===== config.mk =====
export PLATFORM = asap7
export DESIGN_NAME = eth_rx_hdr_parser
export DESIGN_NICKNAME = d
export VERILOG_FILES = /design/src/rtl/eth_rx_hdr_parser.sv
export SDC_FILE = /design/constraint.sdc
export NUM_CORES = 1
export LEC_CHECK = 0
export ABC_AREA = 1
export BUFFER_PORTS_ARGS = -buffer_cell BUFx2_ASAP7_75t_R
export CAP_MARGIN = 20
export CELL_PAD_IN_SITES_DETAIL_PLACEMENT = 1
export CELL_PAD_IN_SITES_GLOBAL_PLACEMENT = 1
export CORE_MARGIN = 1.5
export CORE_UTILIZATION = 36
export CORNER = TC
export CTS_CLUSTER_SIZE = 25
export DETAILED_ROUTE_END_ITERATION = 16
export PLACE_DENSITY_LB_ADDON = 0.05
export SYNTH_ARGS = -nofsm -noshare
export SYNTH_HDL_FRONTEND = slang
export SYNTH_SLANG_ARGS = --single-unit

===== constraint.sdc =====
# times in ps, capacitances in fF
create_clock -name clk -period 365 [get_ports clk]
set_clock_uncertainty 20 [all_clocks]
set_input_delay 36.5 -clock clk [delete_from_list [all_inputs] [get_ports clk]]
set_output_delay 36.5 -clock clk [all_outputs]
set_load 1 [all_outputs]

===== src/rtl/eth_rx_hdr_parser.sv =====
// Ethernet RX header parser: strips the 14-byte header and re-aligns payload to byte 0.
// Define ETH_RX_HDR_PARSER_STATS_EN to build the frame/runt statistics counters.
module eth_rx_hdr_parser #(
  parameter int DATA_W     = 256,
  parameter int PADBYTES_W = $clog2(DATA_W/8)
) (
  input  logic                  clk,
  input  logic                  rst,
  input  logic                  mac_engine_rx_val,
  output logic                  engine_mac_rx_rdy,
  input  logic [DATA_W-1:0]     mac_engine_rx_data,
  input  logic                  mac_engine_rx_last,
  input  logic [PADBYTES_W-1:0] mac_engine_rx_padbytes,
  output logic                  eth_hdr_val,
  input  logic                  eth_hdr_rdy,
  output logic [47:0]           eth_dst_mac,
  output logic [47:0]           eth_src_mac,
  output logic [15:0]           eth_type,
  output logic                  eth_data_val,
  input  logic                  eth_data_rdy,
  output logic [DATA_W-1:0]     eth_data,
  output logic                  eth_data_last,
  output logic [PADBYTES_W-1:0] eth_data_padbytes,
  output logic [31:0]           stat_frame_cnt,
  output logic [31:0]           stat_runt_cnt
);
  localparam int B      = DATA_W/8;
  localparam int HDR_W  = 112;
  localparam int HOLD_W = DATA_W - HDR_W;
  localparam int VW     = PADBYTES_W + 1;

  typedef enum logic [1:0] {HDR, PAYLOAD, FLUSH} state_t;

  state_t                state, state_nxt;
  logic [HOLD_W-1:0]     hold;
  logic [PADBYTES_W-1:0] tail, tail_nxt;
  logic [VW-1:0]         v;
  logic                  short_last, hdr_load, hold_load;

  assign v          = mac_engine_rx_last ? VW'(B) - VW'(mac_engine_rx_padbytes) : VW'(B);
  assign short_last = mac_engine_rx_last && (v <= VW'(14));

  always_comb begin
    state_nxt         = state;
    tail_nxt          = tail;
    hdr_load          = 1'b0;
    hold_load         = 1'b0;
    engine_mac_rx_rdy = 1'b0;
    eth_data_val      = 1'b0;
    eth_data          = '0;
    eth_data_last     = 1'b0;
    eth_data_padbytes = '0;
    unique case (state)
      HDR: begin
        engine_mac_rx_rdy = ~eth_hdr_val | eth_hdr_rdy;
        if (mac_engine_rx_val && engine_mac_rx_rdy && !short_last) begin
          hdr_load  = 1'b1;
          hold_load = 1'b1;
          if (mac_engine_rx_last) begin
            state_nxt = FLUSH;
            tail_nxt  = PADBYTES_W'(v - VW'(14));
          end else begin
            state_nxt = PAYLOAD;
          end
        end
      end
      PAYLOAD: begin
        // output beat = 18 held bytes of the previous beat + first 14 bytes of this one
        eth_data_val      = mac_engine_rx_val;
        eth_data          = {hold, mac_engine_rx_data[DATA_W-1 -: HDR_W]};
        engine_mac_rx_rdy = eth_data_rdy;
        if (short_last) begin
          eth_data_last     = 1'b1;
          eth_data_padbytes = PADBYTES_W'(VW'(14) - v);
        end
        if (mac_engine_rx_val && eth_data_rdy) begin
          if (short_last) begin
            state_nxt = HDR;
          end else begin
            hold_load = 1'b1;
            if (mac_engine_rx_last) begin
              state_nxt = FLUSH;
              tail_nxt  = PADBYTES_W'(v - VW'(14));
            end
          end
        end
      end
      FLUSH: begin
        eth_data_val      = 1'b1;
        eth_data          = {hold, {HDR_W{1'b0}}};
        eth_data_last     = 1'b1;
        eth_data_padbytes = PADBYTES_W'(VW'(B) - VW'(tail));
        if (eth_data_rdy) state_nxt = HDR;
      end
      default: state_nxt = HDR;
    endcase
  end

  always_ff @(posedge clk) begin
    if (rst) begin
      state       <= HDR;
      tail        <= '0;
      hold        <= '0;
      eth_hdr_val <= 1'b0;
      eth_dst_mac <= '0;
      eth_src_mac <= '0;
      eth_type    <= '0;
    end else begin
      state <= state_nxt;
      tail  <= tail_nxt;
      if (hold_load) hold <= mac_engine_rx_data[HOLD_W-1:0];
      // a new first beat may reload the header in the cycle the old one is dequeued
      if (hdr_load) begin
        eth_hdr_val <= 1'b1;
        eth_dst_mac <= mac_engine_rx_data[DATA_W-1  -: 48];
        eth_src_mac <= mac_engine_rx_data[DATA_W-49 -: 48];
        eth_type    <= mac_engine_rx_data[DATA_W-97 -: 16];
      end else if (eth_hdr_val && eth_hdr_rdy) begin
        eth_hdr_val <= 1'b0;
        eth_dst_mac <= '0;
        eth_src_mac <= '0;
        eth_type    <= '0;
      end
    end
  end

`ifdef ETH_RX_HDR_PARSER_STATS_EN
  logic runt_drop;
  logic [31:0] frame_cnt, runt_cnt;

  assign runt_drop = (state == HDR) && mac_engine_rx_val && engine_mac_rx_rdy && short_last;

  always_ff @(posedge clk) begin
    if (rst) begin
      frame_cnt <= '0;
      runt_cnt  <= '0;
    end else begin
      if (hdr_load)  frame_cnt <= frame_cnt + 32'd1;
      if (runt_drop) runt_cnt  <= runt_cnt + 32'd1;
    end
  end

  assign stat_frame_cnt = frame_cnt;
  assign stat_runt_cnt  = runt_cnt;
`else
  assign stat_frame_cnt = '0;
  assign stat_runt_cnt  = '0;
`endif

endmodule


**Word level (Yosys, flattened, before mapping)**

Index checks and enable logic that the tools add are counted.

- Multiplexer cells: 32
- Equal/unequal tests: 7
- Add/subtract/negate cells: 4
- Reductions and logical operators: 11
- Bitwise logic cells: 2
- Magnitude comparators: 1

Operator list:

| kind | count |
|---|---|
| 256-bit case mux with 2 select lines | 1 |
| 48-bit 2-to-1 mux | 3 |
| 16-bit 2-to-1 mux | 2 |
| 5-bit 2-to-1 mux | 5 |
| 5-bit case mux with 2 select lines | 2 |
| 2-bit 2-to-1 mux | 6 |
| 2-bit != test (second input constant) | 4 |
| 1-bit case mux with 2 select lines | 4 |
| 4-bit AND reduction | 2 |
| 1-bit 2-to-1 mux | 7 |
| 6-bit by 4-bit less-or-equal comparator with 1-bit output (second input constant) | 1 |
| 6-bit 2-to-1 mux | 1 |
| 2-bit case mux with 3 select lines | 1 |
| 6-bit by 5-bit subtractor with 6-bit output (first input constant) | 1 |
| 1-bit logical AND | 5 |
| 1-bit by 5-bit subtractor with 5-bit output (first input constant) | 1 |
| 4-bit by 5-bit subtractor with 5-bit output (first input constant) | 1 |
| 5-bit by 4-bit subtractor with 5-bit output (second input constant) | 1 |
| 2-bit nonzero test | 2 |
| 3-bit != test (second input constant) | 1 |
| 2-bit by 1-bit equality test with 1-bit output (second input constant) | 1 |
| 2-bit equality test (second input constant) | 1 |
| 2-bit logical NOT | 1 |
| 1-bit logical NOT | 1 |
| 2 further kinds | 2 |

- Output and inout bits: 441
- Bits in registers: 264
- Input port bits: 267
- Word-level logic and storage cells: 64

**Longest topological paths before layout**

Gate-level depths: netlist of run 1.

- Depth in word-level cells: 9
- Mapped depth: 10
- Gate-level depth less buffers: 9

**Worst setup path before layout of run 1**

No wires, ideal clock.

- Kind: reg2out
- From: register state[0]
- To: output eth_data[140]
- Cell stages (with the launch flop): 7
- Slack: 49.8 ps
- Buffers on the path: 2
- Required time: 308.5 ps
- Data arrival time: 258.7 ps
- Cells stage by stage: DFFHQNx1 -> INVx1 -> NOR2x1 -> NOR2x1 -> BUFx2 -> BUFx2 -> NOR2x1

- Word-level cells in the longest chain between the ends: 2
- Elaborated cells between the ends (all ways): 3
- Classes of those cells: 2 x eq/ne; 1 x mux

Ends and longest elaborated chain:

| item | line | text |
|---|---|---|
| from (decl) | 34 | `state_t state, state_nxt;` |
| from (signal assigned) | 109 | `state <= state_nxt;` |
| 2-bit equality test / 2-bit by 1-bit equality test with 1-bit output (equally long branches) | 53 | `unique case (state)` |
| 256-bit case mux with 2 select lines * | 53 |  |
| to (decl) | 21 | `output logic [DATA_W-1:0] eth_data,` |

Every way passes the cells marked *; elsewhere a longest branch is shown, timed or not.

**Worst setup path after layout of run 1**

- From: register state[0]
- To: output eth_data[47]

The elaborated chain is that of the path after synthesis.

==> metrics, run 1 <==
total routed wirelength 7670 um; R2R cell count 10; Final ANT Viol Nets 0; # Max-Cap Violations 0; Seq/Total Area, Yosys 38.1%; # H-tree levels 1; Fmax about 2500 MHz; Fill cells 4456; chip height 26.7 um; number of global-route vias before repair 18100; adder-cell share of the synthesized area 0%; CP Class reg2out; most frequent cell after synthesis NOR2x1; worst-path fanout max between 50 and 60; Vias 19500; post-synthesis simple-gate area fraction 35.2%; via-per-instance ratio 6.19; flops & latches, synth roughly 260; CP required 309 ps; ys async rst share 0%; critical path endpoint category primary output; cells after synthesis 1694; M4 WL post-DR 964 um; clock transition at the registers of the reported paths about 19 ps; Worst Slack Setup Final -29.2 ps; Hold Path Class in2reg; commonest cells in the netlist NOR2x1 (297), DFFHQNx1 (264), NAND2x1 (237), AND2x2 (151), OA21x2 (149); row count 87; final instance area 313 sq um; area leader, netlist DFFHQNx1; pre-CTS WS 24.4 ps; post-synthesis cell area 202 sq um; Initial Util 36.4%; Cell Pwr Density ~8000 nW/um^2; Die Wd between 20 and 30 um; RR Endpoint hold[58]; share of cells above drive strength 1 59.5%; Rel. slew slack between 20% and 30%; post-synth top area share about two fifths; Placement Cell Area between 200 and 250 sq um; routed length on M3 3520 um; die area 713 sq um; fin. max-slew vios 0; # setup viols final 174; Leak roughly 0.32 uW; DR iter-0 viols ~270; RSZ-0062 raised after global routing true; I/O Buffers 643; boundary pin count 708; post-synth cell types 24; Compound-Gate Fraction of Synth Area 15.5%; TritonCTS clock tree built; main combinational cell family by area after synthesis simple AND/OR/NAND/NOR gates; cts bufs inserted 17; Critical Path Source Type register; diode count 0; Clock Sinks 264; Clock Tree Buf Depth 3; Syn-to-layout area delta 54.9%; GR Overflow Total 0; Tmin final 394 ps; Critical Path AT 338 ps; violated checks negative setup slack; fin util between 50% and 60%; first-pass GRT wire length 10500 um; R2R setup slack 6 ps; Synth Warn # 1; largest net degree at the start of global routing 113; DRC viols 0; First-pass DRT Iterations 4; Setup crit end eth_data[47]; worst vdd ir 3.34 mV; Mean Syn Cell Area 0.119 sq um; Core ar. 556 sq um; gp weighted congestion 0.579; Main synth FF type DFFHQNx1; Final Hold Viols 0; Skew-Pair Late Insertion Delay 84 ps; wire per inst 2.44 um; CP Launch Point state[0]; clk root buf BUFx8; Tcrit/Tclk final 108%; wl on M2 2650 um; Crit Reg-Reg Startpoint state[0]; post-DP HPWL between 5000 and 6000 um; Worst-Margin Slew 238 ps; status finished with violations; area share of xor/xnor cells in the synthesized design 0.555%; FF/Latch Area about 77 sq um; Nets between 3000 and 4000; multi-input combinational cell area ~110 sq um; largest cells by area after synthesis DFFHQNx1 (38%), NOR2x1 (13%), NAND2x1 (10%); Tot GR Track Use 11.7%
[worst min path at each step]
stage                                 start         endpoint  slack (ps)  cells after the start
floorplan           mac_engine_rx_data[157]     eth_type[13]          26                      2
global placement    mac_engine_rx_data[232]  eth_dst_mac[24]          47                      3
detailed placement  mac_engine_rx_data[228]  eth_dst_mac[20]          47                      3
CTS                  mac_engine_rx_data[41]         hold[41]         -32                      3
global route         mac_engine_rx_data[69]         hold[69]        -0.5                      5
finish               mac_engine_rx_data[69]         hold[69]           4                      5
[report_power, final]
group / total, uW / switching (uW) / leakage [uW] / internal, uW
clock network: 669 / 313 / 0.00975 / 356
logic: 823 / 409 / 0.249 / 414
registers: 1000 / 45.6 / 0.0591 / 958
[cell families (layout without fill, tap and decap cells)]
group / after synthesis / count (layout)
and+or+nand+nor: 811 / 811
buffers and inverters: 321 / 1538
AOI/OAI and AO/OA: 290 / 290
DFF: 264 / 264
xor gates and xnor gates: 7 / 7
other: 1 / 64
[state kept, by name (all words and copies together) (netlist names)]
signal	count
eth_dst_mac	48
eth_hdr_val	1
eth_src_mac	48
eth_type	16
hold	144
state	2
tail	5
[stage by stage]
| step | setup TNS (ps) | hold slack (ps) | instances | total power, uW |
|---|---|---|---|---|
| finish | -1577 | 3.53 | 3148 | 2500 |
| global route | -3429 | -0.492 | 3148 | 2570 |
| floorplan | 0 | 26.1 | 1757 | 1480 |
| detailed placement | 0 | 47.1 | 2424 | 1650 |
| global placement | 0 | 46.7 | 2424 | 1640 |
| CTS | -884 | -32.2 | 2959 | 2440 |
[cell usage in the layout, fill, tap and decap left out, drive strengths merged, types with 3 or more instances in the layout]
cell	n
INV	133
TIELO	64
AOI21	124
NAND2	237
AND2	151
DFFHQN	264
AND3	119
AO22	3
NOR2	299
OA21	149
OAI21	5
AO21	9
BUF	1405
XOR2	6
[layout make-up]
cell class | instances | share of cell area [%]
repair buffers | 1378 | 35.0
multi-input cells | 1108 | 34.0
flip-flops and latches | 264 | 24.6
clock buffers | 27 | 2.01
inverters | 131 | 1.87
well taps | 174 | 1.62
tie cells | 64 | 0.893
clock inverters | 2 | 0.0558
[routing by layer]
metal,vias to the layer above,global-route usage [%],share of wire (%)
M1,7664,-,-
M2,10200,23.2,34
M3,1173,22.6,46
M4,439,6.83,13
M5,2,5.00,7.0
M6,0,0,0
M7,-,0,0
[worst max-delay path, cell delays in order (launching register included)]
cell	delay [ps]
DFFHQNx2	70
INVx3	15
BUFx6f	21
BUFx24	26
AND3x1	50
BUFx3	20
[what timing repair did]
item,CTS,global route
cloned,5,6
hold buffers,494,180
setup endpoints to repair,261,260
endpoints found under the hold margin,264,98
setup buffers,7,3
pin swaps,1,8
gates resized for setup,131,82
(Power assumes the default switching activity.)
==> run 2, diff against run 1 <==
--- a/config.mk
+++ b/config.mk
@@ -13,4 +13,5 @@
 export CORE_MARGIN = 1.5
-export CORE_UTILIZATION = 36
+export CORE_UTILIZATION = 37
 export CORNER = TC
+export CTS_BUF_LIST = BUFx8_ASAP7_75t_R
 export CTS_CLUSTER_SIZE = 25
--- a/constraint.sdc
+++ b/constraint.sdc
@@ -5,2 +5,2 @@
 set_output_delay 36.5 -clock clk [all_outputs]
-set_load 1 [all_outputs]
+set_load 2 [all_outputs]
==> metrics, run 2 (synthesis gave the netlist of run 1 again) <==
status finished with violations; violated checks negative setup slack; Critical Path Source Type register; worst-path fanout max 113 (+100%); wire per inst 2.48 um (+1.7%); CP required 309 ps (about the same); Top reg by flops hold; CP Class reg2out; # setup viols final 207 (+19%); gp weighted congestion 0.574 (-0.88%); Cell Pwr Density 8370 nW/um^2 (+5.1%); R2R cell count 9 (-1); number of global-route vias before repair 18700 (+3.2%); First-pass DRT Iterations 4 (unchanged); Skew-Pair Late Insertion Delay 81 ps (-3 ps); post-DP HPWL 5280 um (+0.16%); FF/Latch Area 77.0 sq um (about the same); cts bufs inserted 35 (+18); Crit Reg-Reg Startpoint state[0]; Syn-to-layout area delta 52.2%; diode count 0 (unchanged); share of cells above drive strength 1 57.7% (-1.8 points); multi-input combinational cell area 104 sq um (-2.0%); commonest non-fill, non-tap cell in the layout BUFx2; most frequent cells in the layout BUFx2 (1188), NOR2x1 (286), DFFHQNx1 (263), NAND2x1 (237), AND2x2 (151); Clock Tree Buf Depth 3 (unchanged); chip height 26.4 um (-1.2%); Critical Path AT 380 ps (+42 ps); TritonCTS clock tree built; die area 696 sq um (-2.4%); DRC viols 0 (unchanged); via-per-instance ratio 6.24 (+0.91%); Vias 19600 (+0.43%); Rel. slew slack 2.50% (-23 points); Tcrit/Tclk final 119% (+11 points); Top Registers hold x144, eth_dst_mac x48, eth_src_mac x48; Die Wd 26.4 um (-1.2%); Clock Sinks 264 (unchanged); # H-tree levels 2 (+1); Final Hold Viols 0 (unchanged); Hold WS 6.34 ps (+2.80 ps); clock transition at the registers of the reported paths 15 ps (-4 ps); R2R setup slack 10 ps (+4 ps); Worst Slack Setup Final -71.0 ps (-41.8 ps); Tot GR Track Use 12.3% (+0.64 points); Largest register FFs 144 (unchanged); total routed wirelength 7760 um (+1.2%); Fmax 2290 MHz (-9.6%); # Max-Cap Violations 0 (unchanged); clk root buf BUFx8; Initial Util 37.3% (+0.93 points); critical path endpoint category primary output; CP Launch Point state[1]; Leak 0.307 uW (-3.3%); worst vdd ir 2.96 mV (-11%); Hold Path Class in2reg; largest net degree at the start of global routing 114 (+0.88%); Worst-Margin Slew 312 ps (+74.3 ps); pre-CTS WS 23.5 ps (-0.875 ps); fin. max-slew vios 0 (unchanged); RR Endpoint hold[123]; Tmin final 436 ps (+41.8 ps); first-pass GRT wire length 10900 um (+4.2%); Nets 3203 (-0.87%); DR iter-0 viols 235 (-13%); Setup crit end eth_data[72]; Final ANT Viol Nets 0 (unchanged); row count 86 (-1.1%); Fill cells 4393 (-1.4%); Core ar. 542 sq um (-2.5%); RSZ-0062 raised after global routing true; boundary pin count 708 (unchanged); I/O Buffers 643 (unchanged); GR Overflow Total 0 (unchanged)
-- run 2: cell count changes in the layout (fill, tap and decap cells not counted), sizes merged --
cell / previous run / this run
BUF: 1405 / 1378
INV: 133 / 147
-- run 2: per-layer routing --
metal / routed length (um) / track usage (%) / share of wire, % / vias up
M7: 0 / 0 / 0 / -
M6: 0 / 0 / 0 / 0
M5: 468 / 4.59 / 6.0 / 2
M4: 1000 / 7.84 / 13 / 462
M3: 3670 / 24.4 / 47 / 1262
M2: 2620 / 23.8 / 34 / 10200
M1: - / - / - / 7623
-- run 2: final cells by class --
cell class	instances	share of cell area [%]
Clock buffer	46	2.61
Multi-Input combinational cell	1108	33.9
Inverter	131	1.91
Sequential cell	264	25.0
Tie cell	64	0.909
Clock inverter	16	0.241
Tap cell	172	1.63
Timing Repair Buffer	1332	33.8
-- run 2: stage by stage --
step / TNS, ps / std cells / power [uW] / utilization (%) / cell area (sq um)
3_5_place_dp: 0 / 2424 / 1670 / 45.5 / 247
6_report: -4603 / 3133 / 2580 / 56.9 / 308
3_3_place_gp: 0 / 2424 / 1670 / 45.5 / 247
4_1_cts: -692 / 2992 / 2540 / 54.5 / 295
2_1_floorplan: 0 / 1757 / 1510 / - / 205
5_1_grt: -6100 / 3133 / 2660 / 56.9 / 308
-- run 2: timing repair --
item | in CTS | in global routing
pin swaps | 39 | 5
gates cloned | 5 | 2
resized for setup | 107 | 47
hold endpoints to repair | 264 | 68
setup buffers | 2 | 5
setup endpoints to repair | 227 | 243
hold buffers | 499 | 134
-- run 2: power breakdown --
part           total, uW  leakage [uW]  switching, uW  internal (uW)
clock network        755        0.0115            322            433
logic                821         0.237            429            392
registers           1000        0.0590           42.2            960
-- run 2: worst min-delay path by stage --
stage / cells past startpoint / slack (ps) / from / to
after floorplan: 2 / 26 / mac_engine_rx_data[157] / eth_type[13]
after global placement: 3 / 47 / mac_engine_rx_data[178] / eth_src_mac[18]
after detailed placement: 3 / 47 / mac_engine_rx_data[196] / eth_src_mac[36]
after CTS: 3 / -28 / mac_engine_rx_data[121] / hold[121]
after global routing: 5 / 4 / mac_engine_rx_data[104] / hold[104]
final: 4 / 6 / rst / eth_dst_mac[47]
-- run 2: critical path: stages (launching register included) --
cell      delay (ps)
DFFHQNx3          71
BUFx3             26
BUFx24            29
AND3x1            52
BUFx2             24
